==> src/rtl/tree_node_pkg.sv <==
`default_nettype none
// ============================================================================
// Module      : tree_node_pkg
// Description : Shared definitions for module-tree nodes. Holds the default
//               sizing constants and the fan-in collector state encoding.
// Revision    : 1.0 - initial release
// ============================================================================
package tree_node_pkg;

    localparam int C_DEF_NUM_CHILD = 5;
    localparam int C_DEF_DATA_W    = 32;
    localparam int C_DEF_IDX_W     = 3;
    localparam int C_DEF_CNT_W     = 16;

    typedef enum logic [1:0] {
        ST_IDLE    = 2'd0,
        ST_COLLECT = 2'd1,
        ST_DRAIN   = 2'd2,
        ST_DONE    = 2'd3
    } collector_state_t;

endpackage
`default_nettype wire

==> src/rtl/rr_arbiter.sv <==
`default_nettype none
// ============================================================================
// Module      : rr_arbiter
// Description : Combinational round-robin arbiter. The search begins at ptr
//               and wraps modulo NUM_REQ; the first requester found wins.
// Ports       : req         - request vector
//               ptr         - highest-priority position (must be < NUM_REQ)
//               enable      - grants are suppressed when low
//               grant       - one-hot grant (or zero)
//               grant_idx   - encoded index of the granted requester
//               grant_valid - a grant was issued
// Revision    : 1.0 - initial release
// ============================================================================
module rr_arbiter #(
    parameter int NUM_REQ = 5,
    parameter int IDX_W   = 3
) (
    input  logic [NUM_REQ-1:0] req,
    input  logic [IDX_W-1:0]   ptr,
    input  logic               enable,
    output logic [NUM_REQ-1:0] grant,
    output logic [IDX_W-1:0]   grant_idx,
    output logic               grant_valid
);

    // One extra bit so ptr + offset cannot overflow before the wrap.
    logic [IDX_W:0] w_pos;

    always_comb begin
        grant       = '0;
        grant_idx   = '0;
        grant_valid = 1'b0;
        w_pos       = '0;
        for (int k = 0; k < NUM_REQ; k++) begin
            w_pos = {1'b0, ptr} + (IDX_W+1)'(k);
            if (w_pos >= (IDX_W+1)'(NUM_REQ)) begin
                w_pos = w_pos - (IDX_W+1)'(NUM_REQ);
            end
            // Decode the rotated position against each requester so that no
            // variable bit-select on req is needed.
            for (int i = 0; i < NUM_REQ; i++) begin
                if (enable && !grant_valid && req[i] && (w_pos == (IDX_W+1)'(i))) begin
                    grant[i]    = 1'b1;
                    grant_idx   = IDX_W'(i);
                    grant_valid = 1'b1;
                end
            end
        end
    end

endmodule
`default_nettype wire

==> src/rtl/hier_fanin_collector.sv <==
`default_nettype none
// ============================================================================
// Module      : hier_fanin_collector
// Description : Fan-in node of the module tree. Round-robin merges the result
//               streams of NUM_CHILD children into one registered upstream
//               stream tagged with the source index, tracks each child's
//               final beat, and flags when every child has finished.
// Ports       : clk, rst_n   - clock, asynchronous active-low reset
//               clear        - synchronous flush / restart of a round
//               child_*      - per-child valid/ready/last/data streams
//               up_*         - registered upstream stream with index tag
//               done_mask    - children whose last beat was accepted
//               all_done     - round complete
//               beat_cnt     - saturating count of upstream handshakes
// Revision    : 1.0 - initial release
// ============================================================================
module hier_fanin_collector
    import tree_node_pkg::*;
#(
    parameter int NUM_CHILD = C_DEF_NUM_CHILD,
    parameter int DATA_W    = C_DEF_DATA_W,
    parameter int IDX_W     = C_DEF_IDX_W,
    parameter int CNT_W     = C_DEF_CNT_W
) (
    input  logic                        clk,
    input  logic                        rst_n,
    input  logic                        clear,
    input  logic [NUM_CHILD-1:0]        child_valid,
    input  logic [NUM_CHILD-1:0]        child_last,
    input  logic [NUM_CHILD*DATA_W-1:0] child_data,
    output logic [NUM_CHILD-1:0]        child_ready,
    output logic                        up_valid,
    output logic [DATA_W-1:0]           up_data,
    output logic [IDX_W-1:0]            up_idx,
    output logic                        up_last,
    input  logic                        up_ready,
    output logic [NUM_CHILD-1:0]        done_mask,
    output logic                        all_done,
    output logic [CNT_W-1:0]            beat_cnt
);

    localparam logic [NUM_CHILD-1:0] C_ALL_CHILD = '1;
    localparam logic [CNT_W-1:0]     C_CNT_MAX   = '1;

    collector_state_t     r_state;
    logic [IDX_W-1:0]     r_ptr;
    logic                 r_up_valid;
    logic [DATA_W-1:0]    r_up_data;
    logic [IDX_W-1:0]     r_up_idx;
    logic                 r_up_last;
    logic [NUM_CHILD-1:0] r_done_mask;
    logic [CNT_W-1:0]     r_beat_cnt;

    logic                 w_slot_free;
    logic                 w_arb_en;
    logic                 w_up_fire;
    logic [NUM_CHILD-1:0] w_req;
    logic [NUM_CHILD-1:0] w_grant;
    logic [IDX_W-1:0]     w_grant_idx;
    logic                 w_grant_valid;
    logic [IDX_W-1:0]     w_next_ptr;
    logic [DATA_W-1:0]    w_sel_data;
    logic                 w_sel_last;

    assign w_slot_free = !r_up_valid || up_ready;
    assign w_arb_en    = w_slot_free && (r_state != ST_DONE) && !clear;
    assign w_up_fire   = r_up_valid && up_ready;
    // A child that has delivered its last beat is ignored until clear.
    assign w_req       = child_valid & ~r_done_mask;

    rr_arbiter #(
        .NUM_REQ (NUM_CHILD),
        .IDX_W   (IDX_W)
    ) u_arb (
        .req         (w_req),
        .ptr         (r_ptr),
        .enable      (w_arb_en),
        .grant       (w_grant),
        .grant_idx   (w_grant_idx),
        .grant_valid (w_grant_valid)
    );

    // Registers are forced to idle during reset, but the grant is still
    // combinational, so ready is gated explicitly to stay low in reset.
    assign child_ready = w_grant & {NUM_CHILD{rst_n}};

    assign w_next_ptr = (w_grant_idx == IDX_W'(NUM_CHILD-1)) ? '0 : w_grant_idx + 1'b1;

    // One-hot AND-OR select of the granted child's payload and last flag.
    always_comb begin
        w_sel_data = '0;
        w_sel_last = 1'b0;
        for (int i = 0; i < NUM_CHILD; i++) begin
            if (w_grant[i]) begin
                w_sel_data = child_data[i*DATA_W +: DATA_W];
                w_sel_last = child_last[i];
            end
        end
    end

    always_ff @(posedge clk or negedge rst_n) begin
        if (!rst_n) begin
            r_state     <= ST_IDLE;
            r_ptr       <= '0;
            r_up_valid  <= 1'b0;
            r_up_data   <= '0;
            r_up_idx    <= '0;
            r_up_last   <= 1'b0;
            r_done_mask <= '0;
            r_beat_cnt  <= '0;
        end else if (clear) begin
            // Any beat still waiting upstream is dropped.
            r_state     <= ST_IDLE;
            r_ptr       <= '0;
            r_up_valid  <= 1'b0;
            r_done_mask <= '0;
            r_beat_cnt  <= '0;
        end else begin
            if (w_up_fire && (r_beat_cnt != C_CNT_MAX)) begin
                r_beat_cnt <= r_beat_cnt + 1'b1;
            end

            // The output register reloads in the same cycle it is accepted,
            // giving one beat per cycle with no bubble.
            if (w_slot_free) begin
                if (w_grant_valid) begin
                    r_up_valid <= 1'b1;
                    r_up_data  <= w_sel_data;
                    r_up_idx   <= w_grant_idx;
                    r_up_last  <= w_sel_last;
                    r_ptr      <= w_next_ptr;
                    if (w_sel_last) begin
                        r_done_mask <= r_done_mask | w_grant;
                    end
                end else begin
                    r_up_valid <= 1'b0;
                end
            end

            case (r_state)
                ST_IDLE: begin
                    if (w_grant_valid) begin
                        r_state <= ST_COLLECT;
                    end
                end
                ST_COLLECT: begin
                    if (r_done_mask == C_ALL_CHILD) begin
                        r_state <= r_up_valid ? ST_DRAIN : ST_DONE;
                    end
                end
                ST_DRAIN: begin
                    if ((r_done_mask == C_ALL_CHILD) && !r_up_valid) begin
                        r_state <= ST_DONE;
                    end
                end
                ST_DONE: begin
                    r_state <= ST_DONE;
                end
                default: begin
                    r_state <= ST_IDLE;
                end
            endcase
        end
    end

    assign up_valid  = r_up_valid;
    assign up_data   = r_up_data;
    assign up_idx    = r_up_idx;
    assign up_last   = r_up_last;
    assign done_mask = r_done_mask;
    assign all_done  = (r_state == ST_DONE);
    assign beat_cnt  = r_beat_cnt;

endmodule
`default_nettype wire

==> config.mk <==
export PLATFORM = ihp-sg13g2
export DESIGN_NAME = hier_fanin_collector
export DESIGN_NICKNAME = d
export VERILOG_FILES = /design/src/rtl/tree_node_pkg.sv /design/src/rtl/rr_arbiter.sv /design/src/rtl/hier_fanin_collector.sv
export SDC_FILE = /design/constraint.sdc
export NUM_CORES = 1
export LEC_CHECK = 0
export BUFFER_PORTS_ARGS = -buffer_cell sg13g2_buf_2
export CAP_MARGIN = 15
export CORE_ASPECT_RATIO = 0.5
export CORE_MARGIN = 30
export CORE_UTILIZATION = 54
export CTS_BUF_LIST = sg13g2_buf_4
export DETAILED_ROUTE_END_ITERATION = 8
export PLACE_DENSITY = 0.89
export SLEW_MARGIN = 30
export SYNTH_ARGS = -nofsm -noshare
export SYNTH_HDL_FRONTEND = slang
export SYNTH_SLANG_ARGS = --single-unit
==> constraint.sdc <==
create_clock -name clk -period 4.45 [get_ports clk]
set_input_delay 0.89 -clock clk [delete_from_list [all_inputs] [get_ports clk]]
set_output_delay 0.89 -clock clk [all_outputs]
set_load 0.005 [all_outputs]
==> implementation parameters, run 1 <==
Parameter                              Value

Status
  Result of the run ... complete, but fails checks
  Violations in the final reports ... max-fanout violations

STA
  Setup repair after global routing missed its margin ... false
  Layout Skew ... 0.01054 ns
  Min cycle time layout ... 3.314 ns
  Final critical-path share of the clock period ... 0.7448
  Max transition margin ... 0.8428
  Setup Viol. Count Final ... 0
  Max Clock Freq ... 301.7 MHz
  Max-slew violation count ... 0
  Tightest Pin Transition ... 0.3942 ns
  Final-layout setup total negative slack ... 0 ns
  Final hold violation count ... 0
  Max-fanout violation count ... 1

Min path
  Path category of the worst min-delay check ... reg2reg

Route
  Vias per Instance ... 6.505
  Detailed router's first-iteration violation count ... 423
  Number of nets still failing antenna checks after routing ... 0
  DRT Wirelength ... 27040 um
  DRC violation count after routing ... 0
  Count of TritonRoute iterations in the first routing pass ... 4
  Routed wirelength normalized by instance count ... 32.46 um
  Routed vias ... around 5400

Clock tree
  Number of buffers between clock root and the deepest sink ... 2
  Clock insertion delay at the later pin of the skew report ... 0.28 ns
  Root Buffer ... sg13g2_buf_4
  Buffer count from post-CTS setup fixing ... 0
  CTS clk-pin slew, worst paths ... 0.04 ns
  Clock buffer count from CTS ... 17
  CTS tree ... built
  Number of buffers inserted for hold repair after clock tree synthesis ... 0
  Post-cts resize count ... 0
  Clock H-tree levels ... 4
  CTS sink count ... 63

Synthesis
  Netlist area before placement ... 8417 sq um
  Number of nets in the synthesized netlist ... 739
  Yosys warnings ... 1
  Main flop type after synthesis ... sg13g2_dfrbpq_1
  Number of cells produced by synthesis ... 565
  Distinct cells, synth ... 39
  Average cell area after synthesis ... about 15 sq um
  Number of register bits inferred by synthesis ... 63
  Sequential fraction of the synthesis area ... 0.3667

Power
  Proportion of power drawn by flip-flops and latches ... 0.474
  P_int ... 1538 uW
  Clk pwr share ... 0.121
  Pwr Density ... 221.4 nW/um^2
  Cell leakage power ... 0.3728 uW
  Comb pwr share ... 0.405
  Switching portion of total power ... 0.3281
  Highest ir drop seen on vdd ... 0.003822 V
  Switching component of the power ... 751.0 uW

Placed design
  Detailed Place HPWL ... 23000 um
  Placed Cells ... 815
  Gp weighted congestion ... 0.6085
  PortBufs ... 237

Critical path
  Startpoint class of the critical path ... input port
  Start-to-end type of the worst setup path ... in2out
  Critical Path Slowest Stage Cell ... sg13g2_nand3b_1
  Critical Path Most Common Cell ... sg13g2_buf_2
  Crit. End Element ... primary output
  Buf+Inv Stages, Crit Path ... 2
  Maximum fanout encountered on the critical timing path ... 8
  Cell breakdown of the critical path ... buf_2 > nand2b_1 > nand3b_1 > nor2_1 > a21oi_1 > o21ai_1 > a21oi_2 > and2_1 > buf_2
  Required time at the endpoint of the critical path ... 3.56 ns
  Crit-path leading delay family ... simple AND/OR/NAND/NOR gates
  Crit path arrival time ... 2.42 ns
  Delay of the slowest critical-path stage ... about 0.34 ns

Global routing
  First-pass GRT wire length ... 38760 um
  Via count of the first global-routing pass ... roughly 5300
  Number of antenna violations at the first check in global routing ... 0
  Pin count of the biggest net entering global routing ... 17
  Sum of overflow across all layers after global routing ... 0
  Total routing usage reported by global routing ... 0.09842

Cells and area
  Non-filler instance count after layout ... 833
  # diodes ... 0
  Fillers ... 789
  Leading cell types in the layout, fill and taps excluded ... 237 x sg13g2_buf_2, 82 x sg13g2_a21oi_1, 63 x sg13g2_dfrbpq_1
  Total Nets Final ... 1008
  Commonest non-fill, non-tap cell in the layout ... sg13g2_buf_2
  Fraction of final layout cells sized beyond drive strength 1 ... 0.3265
  Synth-to-layout area growth ... 22.83%

Die
  Initial core utilization ... 0.5496
  Die extent in x ... 236.6 um
  Standard cell core area ... 15320 sq um
  Site Rows ... 23
  Die Area ... 35080 sq um
  Vert. Die Dim ... 148.3 um
  I/O Pins ... 238
  Well-tap cell count ... 0

Flow run
  Number of max-cap violations ... 0
==> layer usage <==
metal | wire [um] | GRT usage | share of wire
Metal5 | 13 | 0 | 0.00048
Metal3 | 9980 | 0.1313 | 0.37
Metal4 | 2161 | 0.005155 | 0.080
Metal2 | 14890 | 0.2740 | 0.55
==> worst reg2reg max path, delay by kind of cell, from the launching register on <==
kind / cells / stage delay (ns)
buffers and inverters: 7 / 1.27
AO/OA/AOI/OAI: 5 / 0.52
flip-flops: 1 / 0.19
AND/OR/NAND/NOR: 2 / 0.45
multiplexers: 1 / 0.16
==> synthesized netlist by cell type (3+ instances only) <==
| library cell | instances | area [sq um] |
|---|---|---|
| sg13g2_nand3_1 | 10 | 90.72 |
| sg13g2_inv_1 | 41 | 223.2 |
| sg13g2_buf_8 | 22 | 518.9 |
| sg13g2_nand2_1 | 62 | 450.0 |
| sg13g2_a21o_1 | 35 | 444.5 |
| sg13g2_buf_1 | 9 | 65.32 |
| sg13g2_nor2_1 | 36 | 261.3 |
| sg13g2_dfrbpq_1 | 63 | 3086 |
| sg13g2_o21ai_1 | 20 | 181.4 |
| sg13g2_a21oi_1 | 82 | 743.9 |
| sg13g2_a22oi_1 | 39 | 423.1 |
| sg13g2_buf_2 | 7 | 63.50 |
| sg13g2_nor2b_2 | 4 | 50.80 |
| sg13g2_buf_4 | 7 | 101.6 |
| sg13g2_buf_16 | 4 | 181.4 |
| sg13g2_and2_1 | 12 | 108.9 |
| sg13g2_a221oi_1 | 38 | 551.6 |
| sg13g2_nor4_1 | 3 | 32.66 |
| sg13g2_nand3b_1 | 3 | 38.10 |
| sg13g2_nand2b_1 | 9 | 81.65 |
| sg13g2_xnor2_1 | 5 | 72.58 |
| sg13g2_nor3_1 | 8 | 72.58 |
| sg13g2_xor2_1 | 10 | 145.2 |
| sg13g2_nor2b_1 | 8 | 72.58 |
| sg13g2_nand4_1 | 7 | 76.20 |
==> stage by stage <==
| stage | power [uW] | setup WS [ns] | utilization | instance area [sq um] | hold slack [ns] |
|---|---|---|---|---|---|
| after global placement | 1975 | 1.253 | 0.6586 | 10090 | 0.2854 |
| after global routing | 2415 | 0.9614 | 0.6750 | 10340 | 0.3003 |
| after detailed placement | 2006 | 1.163 | 0.6586 | 10090 | 0.2835 |
| final | 2289 | 1.136 | 0.6750 | 10340 | 0.2965 |
| after floorplan | 1780 | 1.607 | - | 8417 | 0.2755 |
| after CTS | 2283 | 1.157 | 0.6750 | 10340 | 0.2947 |
==> cell families after synthesis <==
kind of cell | share of synthesized area
AOI/OAI and AO/OA | 0.2855
xor gates and xnor gates | 0.02587
buffers and inverters | 0.1380
DFF | 0.3667
muxes | 0.004312
and+or+nand+nor | 0.1796
==> registers in the layout, summed over array words and instances (netlist names) <==
register   flops
up_data       32
r_ptr          3
done_mask      5
up_idx         3
up_last        1
beat_cnt      16
up_valid       1
r_state        2
==> power by group through the flow <==
stage          combinational (uW)  sequential [uW]  clock (uW)
4_1_cts                       918             1080         280
6_report                      927             1090         277
3_3_place_gp                  887             1090           0
3_5_place_dp                  914             1090           0
5_1_grt                      1020             1100         299
2_1_floorplan                 696             1080           0
==> worst paths after layout <==
path                       startpoint        endpoint  slack [ns]  cells after the start
setup / recovery             up_ready  child_ready[3]        1.14                      9
hold / removal              up_idx[0]       up_idx[0]        0.30                      2
setup reg to reg             r_ptr[1]      up_data[9]        1.72                     15
hold reg to reg             up_idx[0]       up_idx[0]        0.30                      2
max in group asynchronous       rst_n        up_valid        2.79                      4
min in group asynchronous       rst_n        r_ptr[2]        0.83                      1
==> final cells by class <==
cell class              count  area [sq um]  share of cell area
multi-input cells         411          4169              0.4033
clock inverters             1         5.443           0.0005265
flip-flops and latches     63          3086              0.2985
repair buffers            299          2600              0.2515
clock buffers              17         246.8             0.02387
inverters                  42         230.4             0.02229
Power figures use the tool's default switching activity.
==> inputs of run 2 (changes only) <==
--- a/config.mk
+++ b/config.mk
@@ -9,10 +9,10 @@
 export CAP_MARGIN = 15
 export CORE_ASPECT_RATIO = 0.5
 export CORE_MARGIN = 30
-export CORE_UTILIZATION = 54
+export CORE_UTILIZATION = 46
 export CTS_BUF_LIST = sg13g2_buf_4
 export DETAILED_ROUTE_END_ITERATION = 8
-export PLACE_DENSITY = 0.89
+export PLACE_DENSITY = 0.8
 export SLEW_MARGIN = 30
 export SYNTH_ARGS = -nofsm -noshare
 export SYNTH_HDL_FRONTEND = slang
==> constraint.sdc (replaced) <==
create_clock -name clk -period 2.7 [get_ports clk]
set_input_delay 0.54 -clock clk [delete_from_list [all_inputs] [get_ports clk]]
set_output_delay 0.54 -clock clk [all_outputs]
set_load 0.005 [all_outputs]
==> implementation parameters, run 2 (same netlist as run 1, synthesis figures left out) <==
Parameter                              Value

STA
  Tightest Pin Transition ... about 0.36 ns
  Setup repair after global routing missed its margin ... false
  Min cycle time layout ... 2.554 ns
  Final hold violation count ... 0
  Max transition margin ... 0.8581
  Setup WS post-layout ... approximately 0.15 ns
  Max-fanout violation count ... 1
  Max-slew violation count ... 0
  Final-layout setup total negative slack ... 0 ns
  Setup Viol. Count Final ... 0
  Max Clock Freq ... 391.6 MHz
  Final critical-path share of the clock period ... 0.9459
  Layout Skew ... slightly below 0.008 ns

Route
  Total Metal3 wirelength after detailed routing ... 9675 um
  DRC violation count after routing ... 0
  Vias per Instance ... 6.286
  Count of TritonRoute iterations in the first routing pass ... 4
  Number of nets still failing antenna checks after routing ... 0
  Highest layer used for signal routing ... Metal5
  Detailed router's first-iteration violation count ... 397
  Metal4 Wirelength ... 1534 um
  DRT Wirelength ... 27410 um
  Routed wirelength normalized by instance count ... ~32 um
  Routed vias ... 5324
  Metal2 layer wirelength in the final routing ... 16190 um

Clock tree
  Clock buffer count from CTS ... 17
  CTS clk-pin slew, worst paths ... 0.04 ns
  Clock H-tree levels ... 4
  CTS sink count ... 63
  Clock insertion delay at the later pin of the skew report ... roughly 0.28 ns
  CTS tree ... built
  Number of buffers inserted for hold repair after clock tree synthesis ... 0
  Root Buffer ... sg13g2_buf_4
  Number of buffers between clock root and the deepest sink ... 2

Placed design
  Detailed Place HPWL ... 23710 um
  Gp weighted congestion ... 0.5547
  Cell Area, Placed ... 10210 sq um
  PortBufs ... 237
  Worst slack, placed ... 0.1874 ns

Power
  Highest ir drop seen on vdd ... 0.005829 V
  Pwr Density ... ~360 nW/um^2
  Cell leakage power ... 0.5315 uW

Critical path
  Startpoint class of the critical path ... flop
  Crit. End Element ... primary output
  Critical Path Most Common Cell ... sg13g2_a221oi_1
  Required time at the endpoint of the critical path ... 2.16 ns
  Crit-path leading delay family ... simple AND/OR/NAND/NOR gates
  Maximum fanout encountered on the critical timing path ... 8
  Cell breakdown of the critical path ... nand2b_2 > o21ai_1 > a221oi_1 > and4_1 > a221oi_1 > nor3_2 > and2_1 > buf_2
  Delay of the slowest critical-path stage ... 0.35 ns
  Buf+Inv Stages, Crit Path ... 1
  Crit path arrival time ... between 2 and 2.5 ns
  Critical Path Slowest Stage Cell ... sg13g2_a221oi_1
  Start-to-end type of the worst setup path ... reg2out

Cells and area
  Fillers ... 1023
  Synth-to-layout area growth ... 24.29%
  Commonest non-fill, non-tap cell in the layout ... sg13g2_buf_2
  # diodes ... 0
  Total Nets Final ... about 1000
  Number of flip-flops under the largest register name ... 32
  Fraction of final layout cells sized beyond drive strength 1 ... 0.3306
  Area taken by flip-flops and latches ... 3086 sq um
  Post-route cell area ... between 10000 and 15000 sq um
  Multi-input gate area ... 4173 sq um
  Leading cell types in the layout, fill and taps excluded ... 243 x sg13g2_buf_2, 82 x sg13g2_a21oi_1, 69 x sg13g2_buf_1

Die
  Well-tap cell count ... 0
  Die Area ... 39110 sq um
  Vert. Die Dim ... 155.7 um
  I/O Pins ... 238
  Die extent in x ... 251.3 um
  Initial core utilization ... 0.4662
  Standard cell core area ... 18050 sq um
  Site Rows ... 25

Global routing
  First-pass GRT wire length ... roughly 39000 um
  Sum of overflow across all layers after global routing ... 0
  Total routing usage reported by global routing ... 0.08939
  Pin count of the biggest net entering global routing ... 17
  Via count of the first global-routing pass ... roughly 5300
  Number of antenna violations at the first check in global routing ... 0

Status
  Violations in the final reports ... max-fanout violations
  Result of the run ... complete, but fails checks

Flow run
  Number of max-cap violations ... 0

Min path
  Path category of the worst min-delay check ... reg2reg
[run 2: cell count changes in the layout (fill, tap and decap cells not counted)]
cell            delta
sg13g2_nand2_1     -1
sg13g2_buf_4       +1
sg13g2_nand2_2     +1
sg13g2_buf_2       +6
sg13g2_buf_1       +7
[run 2: worst paths after layout]
| kind | from | end | slack (ns) | cells after the start |
|---|---|---|---|---|
| worst max-delay path | r_ptr[2] | child_ready[0] | 0.15 | 8 |
| worst min-delay path | up_idx[0] | up_idx[0] | 0.29 | 2 |
| worst max register to register | r_ptr[2] | up_data[6] | 0.34 | 11 |
| worst min register to register | up_idx[0] | up_idx[0] | 0.29 | 2 |
| max in group asynchronous | rst_n | beat_cnt[8] | 1.29 | 5 |
| min in group asynchronous | rst_n | up_data[27] | 0.46 | 1 |
[run 2: area by class of cell]
type | instances | share of cell area
multi-input cells | 411 | 0.3989
repair buffers | 313 | 0.2600
inverters | 42 | 0.02203
clock buffers | 17 | 0.02359
flip-flops and latches | 63 | 0.2950
clock inverters | 1 | 0.0005203
[run 2: per-stage QoR]
stage	power (uW)	instances	utilization	hold WS [ns]
floorplan	2934	565	-	0.2755
global placement	3300	829	0.5653	0.2808
detailed placement	3346	829	0.5653	0.2849
CTS	3800	847	0.5793	0.2969
global route	4011	847	0.5795	0.3169
finish	3797	847	0.5795	0.2945
[run 2: tightest hold or removal path, stage by stage, from the launching register on]
cell and delay [ns]:
sg13g2_dfrbpq_1 0.18, sg13g2_inv_1 0.03, sg13g2_a21oi_1 0.05
[run 2: repair_timing]
action / in CTS / in global routing
resized for setup: 0 / 1
endpoints found under the setup margin: 0 / 1
setup buffers: 0 / 0
[run 2: power breakdown]
group          internal [uW]  switching, uW
Sequential              1680            125
Clock                    230            221
Combinational            649            893
Total                   2560           1240
[run 2: per-layer routing]
layer   global-route usage  vias up
Metal5                   0        -
Metal4            0.004269        2
Metal1                   -     2630
Metal3              0.1152      246
Metal2              0.2545     2446
==> inputs of run 3 (changes only) <==
--- a/config.mk
+++ b/config.mk
@@ -9,10 +9,9 @@
 export CAP_MARGIN = 15
 export CORE_ASPECT_RATIO = 0.5
 export CORE_MARGIN = 30
-export CORE_UTILIZATION = 46
+export CORE_UTILIZATION = 35
 export CTS_BUF_LIST = sg13g2_buf_4
 export DETAILED_ROUTE_END_ITERATION = 8
-export PLACE_DENSITY = 0.8
 export SLEW_MARGIN = 30
 export SYNTH_ARGS = -nofsm -noshare
 export SYNTH_HDL_FRONTEND = slang
==> constraint.sdc (replaced) <==
create_clock -name clk -period 2.7 [get_ports clk]
set_input_delay 0 -clock clk [delete_from_list [all_inputs] [get_ports clk]]
set_output_delay 0 -clock clk [all_outputs]
set_load 0.005 [all_outputs]
==> implementation parameters, run 3 (same netlist as run 1, synthesis figures left out) <==
Parameter                              Value

Status
  Result of the run ... complete, but fails checks
  Violations in the final reports ... max-fanout violations

Clock tree
  Clock buffer count from CTS ... 17
  Root Buffer ... sg13g2_buf_4
  Clock H-tree levels ... 4
  CTS tree ... built
  Clock insertion delay at the later pin of the skew report ... 0.28 ns
  CTS sink count ... 63
  CTS clk-pin slew, worst paths ... 0.04 ns
  Number of buffers between clock root and the deepest sink ... 2

Power
  Cell leakage power ... 0.7768 uW
  Pwr Density ... 350.2 nW/um^2
  Post-layout total power ... 4215 uW
  Highest ir drop seen on vdd ... 0.005372 V

Cells and area
  Fraction of final layout cells sized beyond drive strength 1 ... 0.3072
  Area taken by flip-flops and latches ... slightly above 3000 sq um
  Total Nets Final ... 1119
  # diodes ... 0
  Fillers ... 1374
  Leading cell types in the layout, fill and taps excluded ... 244 x sg13g2_buf_2, 83 x sg13g2_dlygate4sd3_1, 82 x sg13g2_a21oi_1
  Multi-input gate area ... 4184 sq um
  Commonest non-fill, non-tap cell in the layout ... sg13g2_buf_2
  Synth-to-layout area growth ... 42.98%
  Non-filler instance count after layout ... 944
  Number of flip-flops under the largest register name ... 32

Route
  Detailed router's first-iteration violation count ... 410
  Vias per Instance ... 6.164
  Routed vias ... 5819
  Number of nets still failing antenna checks after routing ... 0
  Routed wirelength normalized by instance count ... roughly 33 um
  DRT Wirelength ... 31580 um
  DRC violation count after routing ... 0
  Count of TritonRoute iterations in the first routing pass ... 4

STA
  Min cycle time layout ... ~2.5 ns
  Final critical-path share of the clock period ... 0.9376
  Max-slew violation count ... 0
  Setup Viol. Count Final ... 0
  Final hold violation count ... 0
  Tightest Pin Transition ... between 0.3 and 0.4 ns
  Layout Skew ... about 0.0089 ns
  Max-fanout violation count ... 1
  Max transition margin ... 0.8747
  Max Clock Freq ... 395.0 MHz

Global routing
  Pin count of the biggest net entering global routing ... 17
  First-pass GRT wire length ... 44880 um
  Total routing usage reported by global routing ... 0.08519
  Via count of the first global-routing pass ... about 5800
  Number of antenna violations at the first check in global routing ... 0
  Sum of overflow across all layers after global routing ... 0

Die
  Die Area ... between 40000 and 50000 sq um
  Well-tap cell count ... 0
  I/O Pins ... 238
  Vert. Die Dim ... 169.7 um
  Site Rows ... 28
  Die extent in x ... 279.3 um
  Standard cell core area ... 23170 sq um
  Initial core utilization ... 0.3633

Critical path
  Maximum fanout encountered on the critical timing path ... 8
  Start-to-end type of the worst setup path ... reg2reg
  Delay of the slowest critical-path stage ... 0.40 ns
  Cell breakdown of the critical path ... buf_1 > nand3b_1 > o21ai_1 > a221oi_1 > a21oi_2 > nor4_2 > o21ai_1 > nand2_2 > buf_2 > buf_1 > a21oi_1 > a22oi_1 > dlygate4sd3_1
  Crit path arrival time ... ~2.7 ns
  Startpoint class of the critical path ... flop
  Required time at the endpoint of the critical path ... between 2 and 3 ns
  Critical Path Slowest Stage Cell ... sg13g2_dlygate4sd3_1
  Crit-path leading delay family ... buffers and inverters
  Crit. End Element ... flop
  Buf+Inv Stages, Crit Path ... 4

Placed design
  Detailed Place HPWL ... about 25000 um
  PortBufs ... 237
  Placed Cells ... a little over 800
  Gp weighted congestion ... 0.5288

Flow run
  Number of max-cap violations ... 0

Min path
  Path category of the worst min-delay check ... in2reg
[run 3: changes by cell type in the layout (fill, tap and decap cells not counted), sizes merged]
cell	previous run	this run
dlygate4sd3	0	83
buf	330	344
[run 3: report_power, final]
group | switching [uW] | internal [uW] | total, uW
Combinational | 993 | 960 | 1950
Clock | 239 | 230 | 469
Sequential | 116 | 1680 | 1790
[run 3: layout make-up]
type	count	area share
flip-flops and latches	63	0.2564
repair buffers	410	0.3558
multi-input cells	411	0.3477
inverters	42	0.01915
clock buffers	17	0.02050
clock inverters	1	0.0004523
[run 3: worst paths after layout]
path,depth (start not counted),endpoint,startpoint,slack (ns)
worst max-delay path,13,up_data[5],r_ptr[1],0.17
worst min-delay path,4,up_data[27],child_data[59],0.02
worst max register to register,13,up_data[5],r_ptr[1],0.17
worst min register to register,2,up_idx[0],up_idx[0],0.30
max in group asynchronous,6,up_data[12],rst_n,1.57
min in group asynchronous,2,up_idx[1],rst_n,0.34
[run 3: what timing repair did]
| item | CTS | global route |
|---|---|---|
| setup endpoints to repair | 0 | 21 |
| setup buffers | 0 | 14 |
| hold endpoints to repair | 47 | 1 |
| hold buffers | 82 | 1 |
| gates resized for setup | 0 | 3 |
[run 3: through the flow]
step / worst slack (ns) / area, sq um / utilization / TNS (ns) / hold slack (ns)
floorplan: 1.105 / 8417 / - / 0 / 0.05830
global placement: 0.4686 / 10260 / 0.4427 / 0 / 0.1947
detailed placement: 0.3859 / 10260 / 0.4427 / 0 / 0.1973
CTS: 0.01445 / 11850 / 0.5114 / 0 / 0.001774
global route: -0.003831 / 12030 / 0.5195 / -0.003831 / 0.0005521
finish: 0.1686 / 12030 / 0.5195 / 0 / 0.01956
[run 3: worst min-delay path, stage by stage]
cell and delay [ns]:
sg13g2_buf_2 0.05, sg13g2_a221oi_1 0.06, sg13g2_nor2b_1 0.07, sg13g2_a22oi_1 0.05
[run 3: routing by layer]
metal | global-route usage | up-vias | wire (um)
Metal3 | 0.1090 | 290 | 10800
Metal1 | - | 2813 | -
Metal5 | 0 | - | 36
Metal2 | 0.2414 | 2710 | 18850
Metal4 | 0.005669 | 6 | 1895
